$ cat config.mk
export PLATFORM = ihp-sg13g2
export DESIGN_NAME = bsg_dff_reset_en_pipe
export DESIGN_NICKNAME = d
export VERILOG_FILES = /design/src/rtl/bsg_dff_pipe_pkg.sv /design/src/rtl/bsg_dff_pipe_stage.sv /design/src/rtl/bsg_dff_reset_en_pipe.sv
export SDC_FILE = /design/constraint.sdc
export NUM_CORES = 1
export LEC_CHECK = 0
export BUFFER_PORTS_ARGS = -buffer_cell sg13g2_buf_2
export CORE_AREA = 18 18 81 84
export DETAILED_ROUTE_END_ITERATION = 7
export DIE_AREA = 0 0 99 102
export PLACE_DENSITY = 0.61
export SLEW_MARGIN = 0
export SYNTH_ARGS = -nofsm -noshare
export SYNTH_HDL_FRONTEND = slang
export SYNTH_SLANG_ARGS = --single-unit
$ cat constraint.sdc
create_clock -name clk_i -period 1.04 [get_ports clk_i]
set_input_delay 0.156 -clock clk_i [delete_from_list [all_inputs] [get_ports clk_i]]
set_output_delay 0.156 -clock clk_i [all_outputs]
set_load 0.1 [all_outputs]
$ cat src/rtl/bsg_dff_pipe_pkg.sv
// Shared definitions for the bsg_dff_reset_en_pipe register pipeline:
// occupancy counter width helper and the default reset value.
package bsg_dff_pipe_pkg;

  localparam int reset_val_default_lp = 0;

  function automatic int count_width(input int depth);
    return $clog2(depth + 1);
  endfunction

endpackage

$ cat src/rtl/bsg_dff_pipe_stage.sv
// One valid+data stage of the elastic pipeline. The valid bit follows the
// upstream valid when advancing; data only loads when a real item arrives.
module bsg_dff_pipe_stage #(
  parameter int width_p = 8,
  parameter logic [width_p-1:0] reset_val_p = '0
) (
  input  logic               clk_i,
  input  logic               reset_i,
  input  logic               flush_i,
  input  logic               adv_i,
  input  logic               v_i,
  input  logic [width_p-1:0] data_i,
  output logic               v_o,
  output logic [width_p-1:0] data_o
);

  always_ff @(posedge clk_i or posedge reset_i) begin
    if (reset_i) begin
      v_o    <= 1'b0;
      data_o <= reset_val_p;
    end else if (flush_i) begin
      v_o <= 1'b0;
    end else if (adv_i) begin
      v_o <= v_i;
      if (v_i) data_o <= data_i;
    end
  end

endmodule

$ cat src/rtl/bsg_dff_reset_en_pipe.sv
// depth_p-stage elastic register pipeline with bubble collapsing, async reset
// and synchronous flush. Define BSG_DFF_RESET_EN_PIPE_OCCUPANCY_EN to add count_o.
module bsg_dff_reset_en_pipe
  import bsg_dff_pipe_pkg::*;
#(
  parameter int width_p = 8,
  parameter int depth_p = 2,
  parameter logic [width_p-1:0] reset_val_p = width_p'(reset_val_default_lp)
) (
  input  logic               clk_i,
  input  logic               reset_i,
  input  logic               flush_i,
  input  logic               v_i,
  input  logic [width_p-1:0] data_i,
  output logic               ready_o,
  output logic               v_o,
  output logic [width_p-1:0] data_o,
`ifdef BSG_DFF_RESET_EN_PIPE_OCCUPANCY_EN
  output logic [count_width(depth_p)-1:0] count_o,
`endif
  input  logic               yumi_i
);

  logic [depth_p-1:0] adv;
  logic [depth_p-1:0] v_r;
  logic [width_p-1:0] data_r [depth_p];
  logic               accept;

  // A stage may advance when it is empty or everything downstream moves.
  always_comb begin
    adv = '0;
    adv[depth_p-1] = ~v_r[depth_p-1] | yumi_i;
    for (int k = depth_p - 2; k >= 0; k--) begin
      adv[k] = ~v_r[k] | adv[k+1];
    end
  end

  assign ready_o = adv[0] & ~flush_i;
  assign accept  = v_i & ready_o;
  assign v_o     = v_r[depth_p-1];
  assign data_o  = data_r[depth_p-1];

  for (genvar k = 0; k < depth_p; k++) begin : g_stage
    logic               v_in;
    logic [width_p-1:0] d_in;
    if (k == 0) begin : g_head
      assign v_in = accept;
      assign d_in = data_i;
    end else begin : g_body
      assign v_in = v_r[k-1];
      assign d_in = data_r[k-1];
    end
    bsg_dff_pipe_stage #(
      .width_p    (width_p),
      .reset_val_p(reset_val_p)
    ) u_stage (
      .clk_i  (clk_i),
      .reset_i(reset_i),
      .flush_i(flush_i),
      .adv_i  (adv[k]),
      .v_i    (v_in),
      .data_i (d_in),
      .v_o    (v_r[k]),
      .data_o (data_r[k])
    );
  end

`ifdef BSG_DFF_RESET_EN_PIPE_OCCUPANCY_EN
  localparam int cw_lp = count_width(depth_p);
  logic deq;
  assign deq = yumi_i & v_o;

  always_ff @(posedge clk_i or posedge reset_i) begin
    if (reset_i) begin
      count_o <= '0;
    end else if (flush_i) begin
      count_o <= '0;
    end else if (accept & ~deq) begin
      count_o <= count_o + cw_lp'(1);
    end else if (deq & ~accept) begin
      count_o <= count_o - cw_lp'(1);
    end
  end

`ifndef SYNTHESIS
  always @(negedge clk_i) begin
    if (!reset_i) assert (cw_lp'($countones(v_r)) == count_o);
  end
`endif
`endif

`ifndef SYNTHESIS
  // The consumer may only take data that is actually presented.
  always @(negedge clk_i) begin
    if (!reset_i) assert (!(yumi_i && !v_o));
  end
`endif

endmodule

==> impl_metrics.ini, run 1 <==
[status]
status = finished, final reports clean

[route]
wirelength_um = 2000
drt-wirelength-per-cell_um = 25.6
dr.pass1.iters = 2
drtAntennaViolNets = 0
vias = 411
drcViolationCount = 0
viasPerCell = 5.27
drtIter0Drc = 12

[placed_design]
gp_congestion = 0.524
dp_worst_setup_slack_ps = -71.0
place_hpwl_um = 1570
place_area_um2 = 1480
port_buffers = 22

[sta]
timing.hold.ws_ps = 115
finalWorstSetupSlack_ps = 90.0
hold_viol_final = 0
relSlewSlack_pct = 91.3
skew_ps = 13.0
fin_crit_sh_pct = 91.4
final.min_clock_period_ps = 950
drv_fanout = 0
fmax_mhz = 1050
maxSlewViolCount = 0
rsz0062_at_grt = false
tightest_slew_ps = 218
finalSetupViolations = 0

[synthesis]
synthMuxAreaShare_pct = 22.3
synth-seq-cells = 18
synth_nets = 59
synth.top_cells.by_count = dfrbpq_1, mux2_1, inv_1, nand3b_1, a21oi_1
synth.area.top_cells = dfrbpq_1, mux2_1, nand3b_1
yosys.area.top_type = dfrbpq_1
yosysMostFrequentCell = dfrbpq_1
ys_seq_area_share_pct = 67.8
post_synth_xor_area_fraction_pct = 0
ys_types = 9
yosys.area_share.simple_pct = 4.32
synth_ff_type = dfrbpq_1
netlist_area_um2 = 1300
synth_compound_area_share_pct = 1.39
yosys.area.top_type_share_pct = 67.8
yosysWarnings = 1
avgSynthCellArea_um2 = 28.3
postSynthCellCount = 46
synth_comb_area_leader = multiplexers

[power_and_ir_drop]
internal-power_mw = 1.36
netSwitchingFraction_pct = 30.1
ir_drop_uv = 3280
power_density_nw_per_um2 = 1230
power.leakage_nw = 159
switchingPower_mw = 0.587
pwr-share-clk_pct = 13.2
p_comb_share_pct = 27.7
power_frac_seq_pct = 59.2

[layout]
final_design_area_no_fill_um2 = 1580
nets = 90
area_growth_pct = 21.6
drive_above_1_share_pct = 41.0
antenna_cells = 0

[cts]
cts-buffers-inserted = 5
clk_latency_ps = 190
htreeDepth = 2
cts_num_sinks = 18
ctsHoldBuffers = 0
tritoncts = built
clk_path_buf_depth = 2
root_buffer = buf_2
path_clk_slew_ps = 50

[die]
core_um2 = 4010
start_util_pct = 32.4
io_pins = 23
die_w_um = 99
rows = 17
num_tap_cells = 0
die_area_um2 = 10100
die_h_um = 102

[worst_setup_path]
crit_path_end_kind = primary output
cp_max_fo = 3
r2r-start = g_stage[0].u_stage.v_o$_DFFE_PP0P_
crit_start = g_stage[0].u_stage.v_o$_DFFE_PP0P_
cp_data_required_time_ps = 880
cp_top_family = simple AND/OR/NAND/NOR gates
path_buf_inv = 1
cp_slowest_cell = dfrbpq_1
worst_path_largest_cell_delay_ps = 210
cp.arrival_ps = 790
start_kind = register
critPathKind = register to primary output
cp_cell_sequence = nand3b_1 > nor2b_2 > buf_4

[grt]
grt_overflow = 0
first_global_vias = 494
grtUsageTotal_pct = 3.18
grt_pass1_wl_um = 3160
antenna_found_initial = 0
grt_max_degree = 9

[job]
cap_violations = 0

[hold_path]
hp-class = primary input to register
hold_start = flush_i
[stage by stage]
stage	utilization (%)	TNS [ps]	instances	power (mW)
final	39.5	0	78	1.95
after CTS	39.0	0	77	1.96
after global routing	39.5	0	78	2.02
after detailed placement	37.0	-536	68	1.71
after global placement	37.0	-483	68	1.71
after floorplan	-	0	46	1.60
[timing repair]
| item | in CTS | in global routing |
|---|---|---|
| resized for setup | 0 | 1 |
| endpoints found under the setup margin | 8 | 8 |
| setup buffers | 1 | 1 |
| pin swaps | 1 | 0 |
[state kept, by name, summed over array words and instances (netlist names)]
register	flops
g_stage.u_stage.data_o	16
g_stage.u_stage.v_o	2
[placed cells by master, fill, tap and decap left out, drive strengths merged]
master / instances
buf: 32
inv: 5
dfrbpq: 18
nor2b: 1
nand2b: 1
mux2: 16
nand3b: 3
a21oi: 2
[final timing paths]
path | endpoint | slack [ps] | cells past startpoint
max | ready_o | 90 | 3
min | g_stage[1].u_stage.v_o$_DFFE_PP0P_ | 120 | 2
max reg2reg | g_stage[0].u_stage.data_o[6]$_DFFE_PP0P_ | 180 | 4
min reg2reg | g_stage[1].u_stage.v_o$_DFFE_PP0P_ | 310 | 2
max in group asynchronous | g_stage[0].u_stage.data_o[7]$_DFFE_PP0P_ | 520 | 3
min in group asynchronous | g_stage[0].u_stage.data_o[3]$_DFFE_PP0P_ | 280 | 2
[cell type report]
class,instances,area (µm²)
multi-input cells,23,368
repair buffers,26,250
fillers,256,2430
clock inverters,2,10.9
inverters,3,16.3
clock buffers,6,52.6
flip-flops and latches,18,884
[cell families (layout without fill, tap and decap cells)]
| logic type | Yosys count | in the layout |
|---|---|---|
| AO/OA/AOI/OAI | 2 | 2 |
| AND/OR/NAND/NOR | 5 | 5 |
| flip-flops | 18 | 18 |
| multiplexers | 16 | 16 |
| buffers and inverters | 5 | 37 |
[power groups by stage]
stage	Combinational [mW]	Clock, mW	Sequential, mW
floorplan	0.110	0	1.48
global placement	0.538	0	1.17
detailed placement	0.541	0	1.17
CTS	0.543	0.264	1.16
global route	0.563	0.294	1.17
finish	0.539	0.257	1.15
[metal layers]
metal	vias to the layer above	track usage (%)	routed length [µm]
Metal4	0	0	0
Metal3	0	5.54	922
Metal5	-	0	0
Metal1	237	-	-
Metal2	174	7.33	1080
(Power assumes the default switching activity.)
==> run 2: changes to the inputs <==
RECOVER_POWER = 25   (was default)
==> run 2 against run 1 <==
  * Clock skew fell by 0.73 ps
  * Global-route usage did not move
  * Core utilization hardly changed
  * Worst hold slack hardly changed
  * Critical endpoint unchanged
  * Critical path type unchanged
  * Via count did not move
  * Sequential share of layout area grew 0.064 points
  * First-iteration DRC count down 17%
  * Non-clock buffer count unchanged
  * Largest power group unchanged
  * Worst setup slack about the same
  * Wire length unchanged
==> impl_metrics.ini, run 2 (synthesis results as in run 1) <==
[route]
dr.pass1.iters = 2
drtIter0Drc = 10
vias = 411
dr_wl_metal3_um = 908
wl_metal2_um = 1090
metal4_length_um = 0
drtAntennaViolNets = 0
viasPerCell = 5.27
wirelength_um = 2000
drt-wirelength-per-cell_um = 25.6
drcViolationCount = 0

[cts]
clk_latency_ps = 190
ctsHoldBuffers = 0
htreeDepth = 2
path_clk_slew_ps = 50
tritoncts = built
clk_path_buf_depth = 2
cts_num_sinks = 18
cts-buffers-inserted = 5
root_buffer = buf_2

[layout]
largest_reg_flops = 16
layout_commonest_cell = buf_2
area_growth_pct = 21.5
most-common-layout-cells = buf_2, dfrbpq_1, mux2_1
final_util_pct = 39.4
antenna_cells = 0
nets = 90
largest_register = g_stage.u_stage.data_o
drive_above_1_share_pct = 39.7
top_regs = g_stage.u_stage.data_o: 16 flops, g_stage.u_stage.v_o: 2 flops

[grt]
grtUsageTotal_pct = 3.18
first_global_vias = 494
grt_pass1_wl_um = 3160
antenna_found_initial = 0
grt_overflow = 0
grt_max_degree = 9

[die]
io_pins = 23
num_tap_cells = 0
start_util_pct = 32.4
die_h_um = 102
die_area_um2 = 10100
core_um2 = 4010
die_w_um = 99
rows = 17

[sta]
drv_fanout = 0
hold_viol_final = 0
rsz0062_at_grt = false
maxSlewViolCount = 0
finalSetupViolations = 0
fmax_mhz = 1050
final.min_clock_period_ps = 950
relSlewSlack_pct = 91.3
fin_setup_tns_ps = 0
fin_crit_sh_pct = 91.3
skew_ps = 12.2
tightest_slew_ps = 218

[worst_setup_path]
path_buf_inv = 1
cp_top_family = simple AND/OR/NAND/NOR gates
start_kind = register
worst_path_largest_cell_delay_ps = 210
critPathKind = register to primary output
cp_data_required_time_ps = 880
crit_path_end_kind = primary output
cp_slowest_cell = dfrbpq_1
cp.arrival_ps = 790
cp_cell_sequence = nand3b_1 > nor2b_2 > buf_4
cp_max_fo = 3

[placed_design]
place_hpwl_um = 1570
gp_congestion = 0.524
port_buffers = 22

[power_and_ir_drop]
netSwitchingFraction_pct = 30.1
p_comb_share_pct = 27.7
pwr-share-clk_pct = 13.1
switchingPower_mw = 0.586
power.leakage_nw = 159
internal-power_mw = 1.36
power_density_nw_per_um2 = 1230
ir_drop_uv = 3250
power_frac_seq_pct = 59.2

[hold_path]
hp-class = primary input to register

[status]
status = finished, final reports clean

[job]
cap_violations = 0
run 2: cell types whose count changed in the layout (fill, tap and decap cells not counted):
cell,change
buf_2,-1
buf_1,+1
run 2: power by group through the flow:
stage          sequential, mW  clock, mW  combinational [mW]
2_1_floorplan            1.48          0               0.110
3_3_place_gp             1.17          0               0.538
3_5_place_dp             1.17          0               0.541
4_1_cts                  1.16      0.264               0.543
5_1_grt                  1.17      0.294               0.563
6_report                 1.15      0.256               0.539
run 2: final cells by class:
cell class                      count  area [µm²]
Clock buffer                        6        52.6
Clock inverter                      2        10.9
Fill cell                         256        2430
Inverter                            3        16.3
Multi-Input combinational cell     23         368
Sequential cell                    18         884
Timing Repair Buffer               26         249
run 2: path summary, 6_finish.rpt:
check | startpoint | endpoint | slack (ps) | cells after the start
max in group asynchronous | reset_i | g_stage[1].u_stage.data_o[5]$_DFFE_PP0P_ | 470 | 3
min in group asynchronous | reset_i | g_stage[0].u_stage.data_o[3]$_DFFE_PP0P_ | 280 | 2
hold / removal | flush_i | g_stage[1].u_stage.v_o$_DFFE_PP0P_ | 120 | 2
setup reg to reg | g_stage[0].u_stage.v_o$_DFFE_PP0P_ | g_stage[0].u_stage.data_o[6]$_DFFE_PP0P_ | 180 | 4
setup / recovery | g_stage[0].u_stage.v_o$_DFFE_PP0P_ | ready_o | 90 | 3
hold reg to reg | g_stage[0].u_stage.v_o$_DFFE_PP0P_ | g_stage[1].u_stage.v_o$_DFFE_PP0P_ | 310 | 2
run 2: timing repair:
item / in CTS / in global routing
pin swaps: 1 / 0
resized for setup: 0 / 1
setup endpoints to repair: 8 / 8
hold endpoints to repair: 0 / 0
setup buffers: 1 / 1
run 2: stage by stage:
step | setup WS [ps] | hold WS (ps) | instance area (µm²) | cells | power, mW
global placement | -63.7 | 290 | 1480 | 68 | 1.71
CTS | 41.5 | 110 | 1560 | 77 | 1.96
finish | 90.0 | 115 | 1580 | 78 | 1.95
detailed placement | -71.0 | 298 | 1480 | 68 | 1.71
floorplan | 85.9 | 209 | 1310 | 46 | 1.60
global route | 41.2 | 112 | 1580 | 78 | 2.02
run 2: per-layer routing:
layer | share of wire (%) | global-route usage (%)
Metal5 | 0 | 0
Metal2 | 55 | 7.33
Metal4 | 0 | 0
Metal3 | 45 | 5.54
==> run 3: changes to the inputs <==
CELL_PAD_IN_SITES_DETAIL_PLACEMENT = 1   (was default)
CELL_PAD_IN_SITES_GLOBAL_PLACEMENT = 2   (was default)
CTS_BUF_LIST = sg13g2_buf_8   (was default)
PLACE_DENSITY = 0.79   (was 0.61)
==> run 3 against run 2 <==
  * Die area unchanged
  * Cell count did not move
  * Via count up 6.3%
  * Largest power group unchanged
  * Critical path depth unchanged
  * Critical path type unchanged
  * Global-route usage increased by 0.24 points
  * Maximum frequency is 2.9% higher
  * Flip-flop and latch count is the same
  * Sequential share of layout area fell by 2.1 points
==> impl_metrics.ini, run 3 (synthesis results as in run 1) <==
[cts]
htreeDepth = 2
path_clk_slew_ps = 30
clk_latency_ps = 140
tritoncts = built
clk_path_buf_depth = 2
cts-buffers-inserted = 5
cts_num_sinks = 18
root_buffer = buf_8
ctsHoldBuffers = 0

[sta]
fmax_mhz = 1080
finalSetupViolations = 0
finalWorstSetupSlack_ps = 117
hold_viol_final = 0
fin_crit_sh_pct = 88.8
maxSlewViolCount = 0
final.min_clock_period_ps = 923
rsz0062_at_grt = false
tightest_slew_ps = 226
relSlewSlack_pct = 91.0
skew_ps = 3.06
drv_fanout = 0

[placed_design]
gp_congestion = 0.521
dp_worst_setup_slack_ps = -20.9
place_hpwl_um = 1650
port_buffers = 22
dp.cells = 69
place_area_um2 = 1490

[worst_setup_path]
cp.arrival_ps = 770
worst_path_largest_cell_delay_ps = 200
path_buf_inv = 1
crit_path_end_kind = primary output
cp_max_fo = 3
cp_cell_sequence = nand3b_1 > nor2b_2 > buf_2
cp_slowest_cell = dfrbpq_1
cp_top_family = simple AND/OR/NAND/NOR gates
cp_data_required_time_ps = 880
critPathKind = register to primary output
start_kind = register

[grt]
grt_overflow = 0
grtUsageTotal_pct = 3.42
antenna_found_initial = 0
grt_pass1_wl_um = 3480
grt_max_degree = 9
first_global_vias = 517

[layout]
largest_reg_flops = 16
most-common-layout-cells = buf_2, dfrbpq_1, mux2_1
area_growth_pct = 25.9
nets = 90
antenna_cells = 0
largest_register = g_stage.u_stage.data_o
regArea_um2 = 882
layout_commonest_cell = buf_2
final_design_area_no_fill_um2 = 1640
multi_input_area_um2 = 368
fill_cells = 269
top_regs = g_stage.u_stage.data_o: 16 flops, g_stage.u_stage.v_o: 2 flops
final_cells = 78
drive_above_1_share_pct = 38.5

[power_and_ir_drop]
power.leakage_nw = 152
ir_drop_uv = 4740
power_density_nw_per_um2 = 1370

[route]
drtIter0Drc = 22
vias = 437
viasPerCell = 5.60
dr.pass1.iters = 2
drcViolationCount = 0
wirelength_um = 2140
drt-wirelength-per-cell_um = 27.4
drtAntennaViolNets = 0

[job]
cap_violations = 0

[die]
die_w_um = 99
num_tap_cells = 0
die_area_um2 = 10100
die_h_um = 102
start_util_pct = 32.4
io_pins = 23
rows = 17
core_um2 = 4010

[hold_path]
hp-class = primary input to register

[status]
status = finished, final reports clean
==> run 3: changes by cell type in the layout (fill, tap and decap cells not counted) <==
cell and change:
buf_4 -2, buf_8 +5, buf_1 -1, buf_2 -3, dfrbpq_2 -1, dfrbpq_1 +1
inv_1 +1
==> run 3: worst register-to-register path: cells and delay by family, from the launching register on <==
| kind | cells | stage delay (ps) |
|---|---|---|
| buffers and inverters | 1 | 140 |
| DFF | 1 | 200 |
| muxes | 1 | 170 |
| and+or+nand+nor | 2 | 210 |
==> run 3: cell type report <==
class / instances / area share [%]
clock inverter: 3 / 0.997
timing repair buffer: 26 / 14.5
sequential: 18 / 53.8
clock buffer: 5 / 7.20
inverter: 3 / 0.997
multi-input combinational: 23 / 22.5
==> run 3: metrics by stage <==
step | TNS (ps) | utilization (%) | power, mW | hold slack, ps
final | 0 | 40.9 | 2.25 | 164
after global routing | 0 | 40.9 | 2.33 | 168
after CTS | 0 | 40.5 | 2.27 | 158
after detailed placement | -115 | 37.2 | 1.71 | 303
after floorplan | 0 | - | 1.60 | 209
after global placement | -38.5 | 37.2 | 1.70 | 294
==> run 3: power by group <==
part	total [mW]	internal, mW	switching (mW)
Combinational	0.537	0.141	0.396
Sequential	1.16	1.11	0.0435
Clock	0.552	0.362	0.189
==> run 3: final timing paths <==
path | depth (start not counted) | startpoint | end | slack (ps)
min reg2reg | 2 | g_stage[0].u_stage.v_o$_DFFE_PP0P_ | g_stage[1].u_stage.v_o$_DFFE_PP0P_ | 310
max | 3 | g_stage[1].u_stage.v_o$_DFFE_PP0P_ | ready_o | 120
min in group asynchronous | 2 | reset_i | g_stage[0].u_stage.data_o[6]$_DFFE_PP0P_ | 300
max reg2reg | 4 | g_stage[1].u_stage.v_o$_DFFE_PP0P_ | g_stage[0].u_stage.data_o[3]$_DFFE_PP0P_ | 210
min | 2 | flush_i | g_stage[0].u_stage.v_o$_DFFE_PP0P_ | 160
max in group asynchronous | 3 | reset_i | g_stage[0].u_stage.data_o[7]$_DFFE_PP0P_ | 440
==> run 3: layer usage <==
metal	GRT usage [%]	up-vias	routed length [µm]
Metal1	-	236	-
Metal2	6.96	199	1000
Metal3	6.69	2	1130
Metal4	0	0	3
Metal5	0	-	0
==> run 3: repair_timing <==
item,CTS,global route
resized for setup,0,0
setup buffers,0,1
setup endpoints to repair,0,8
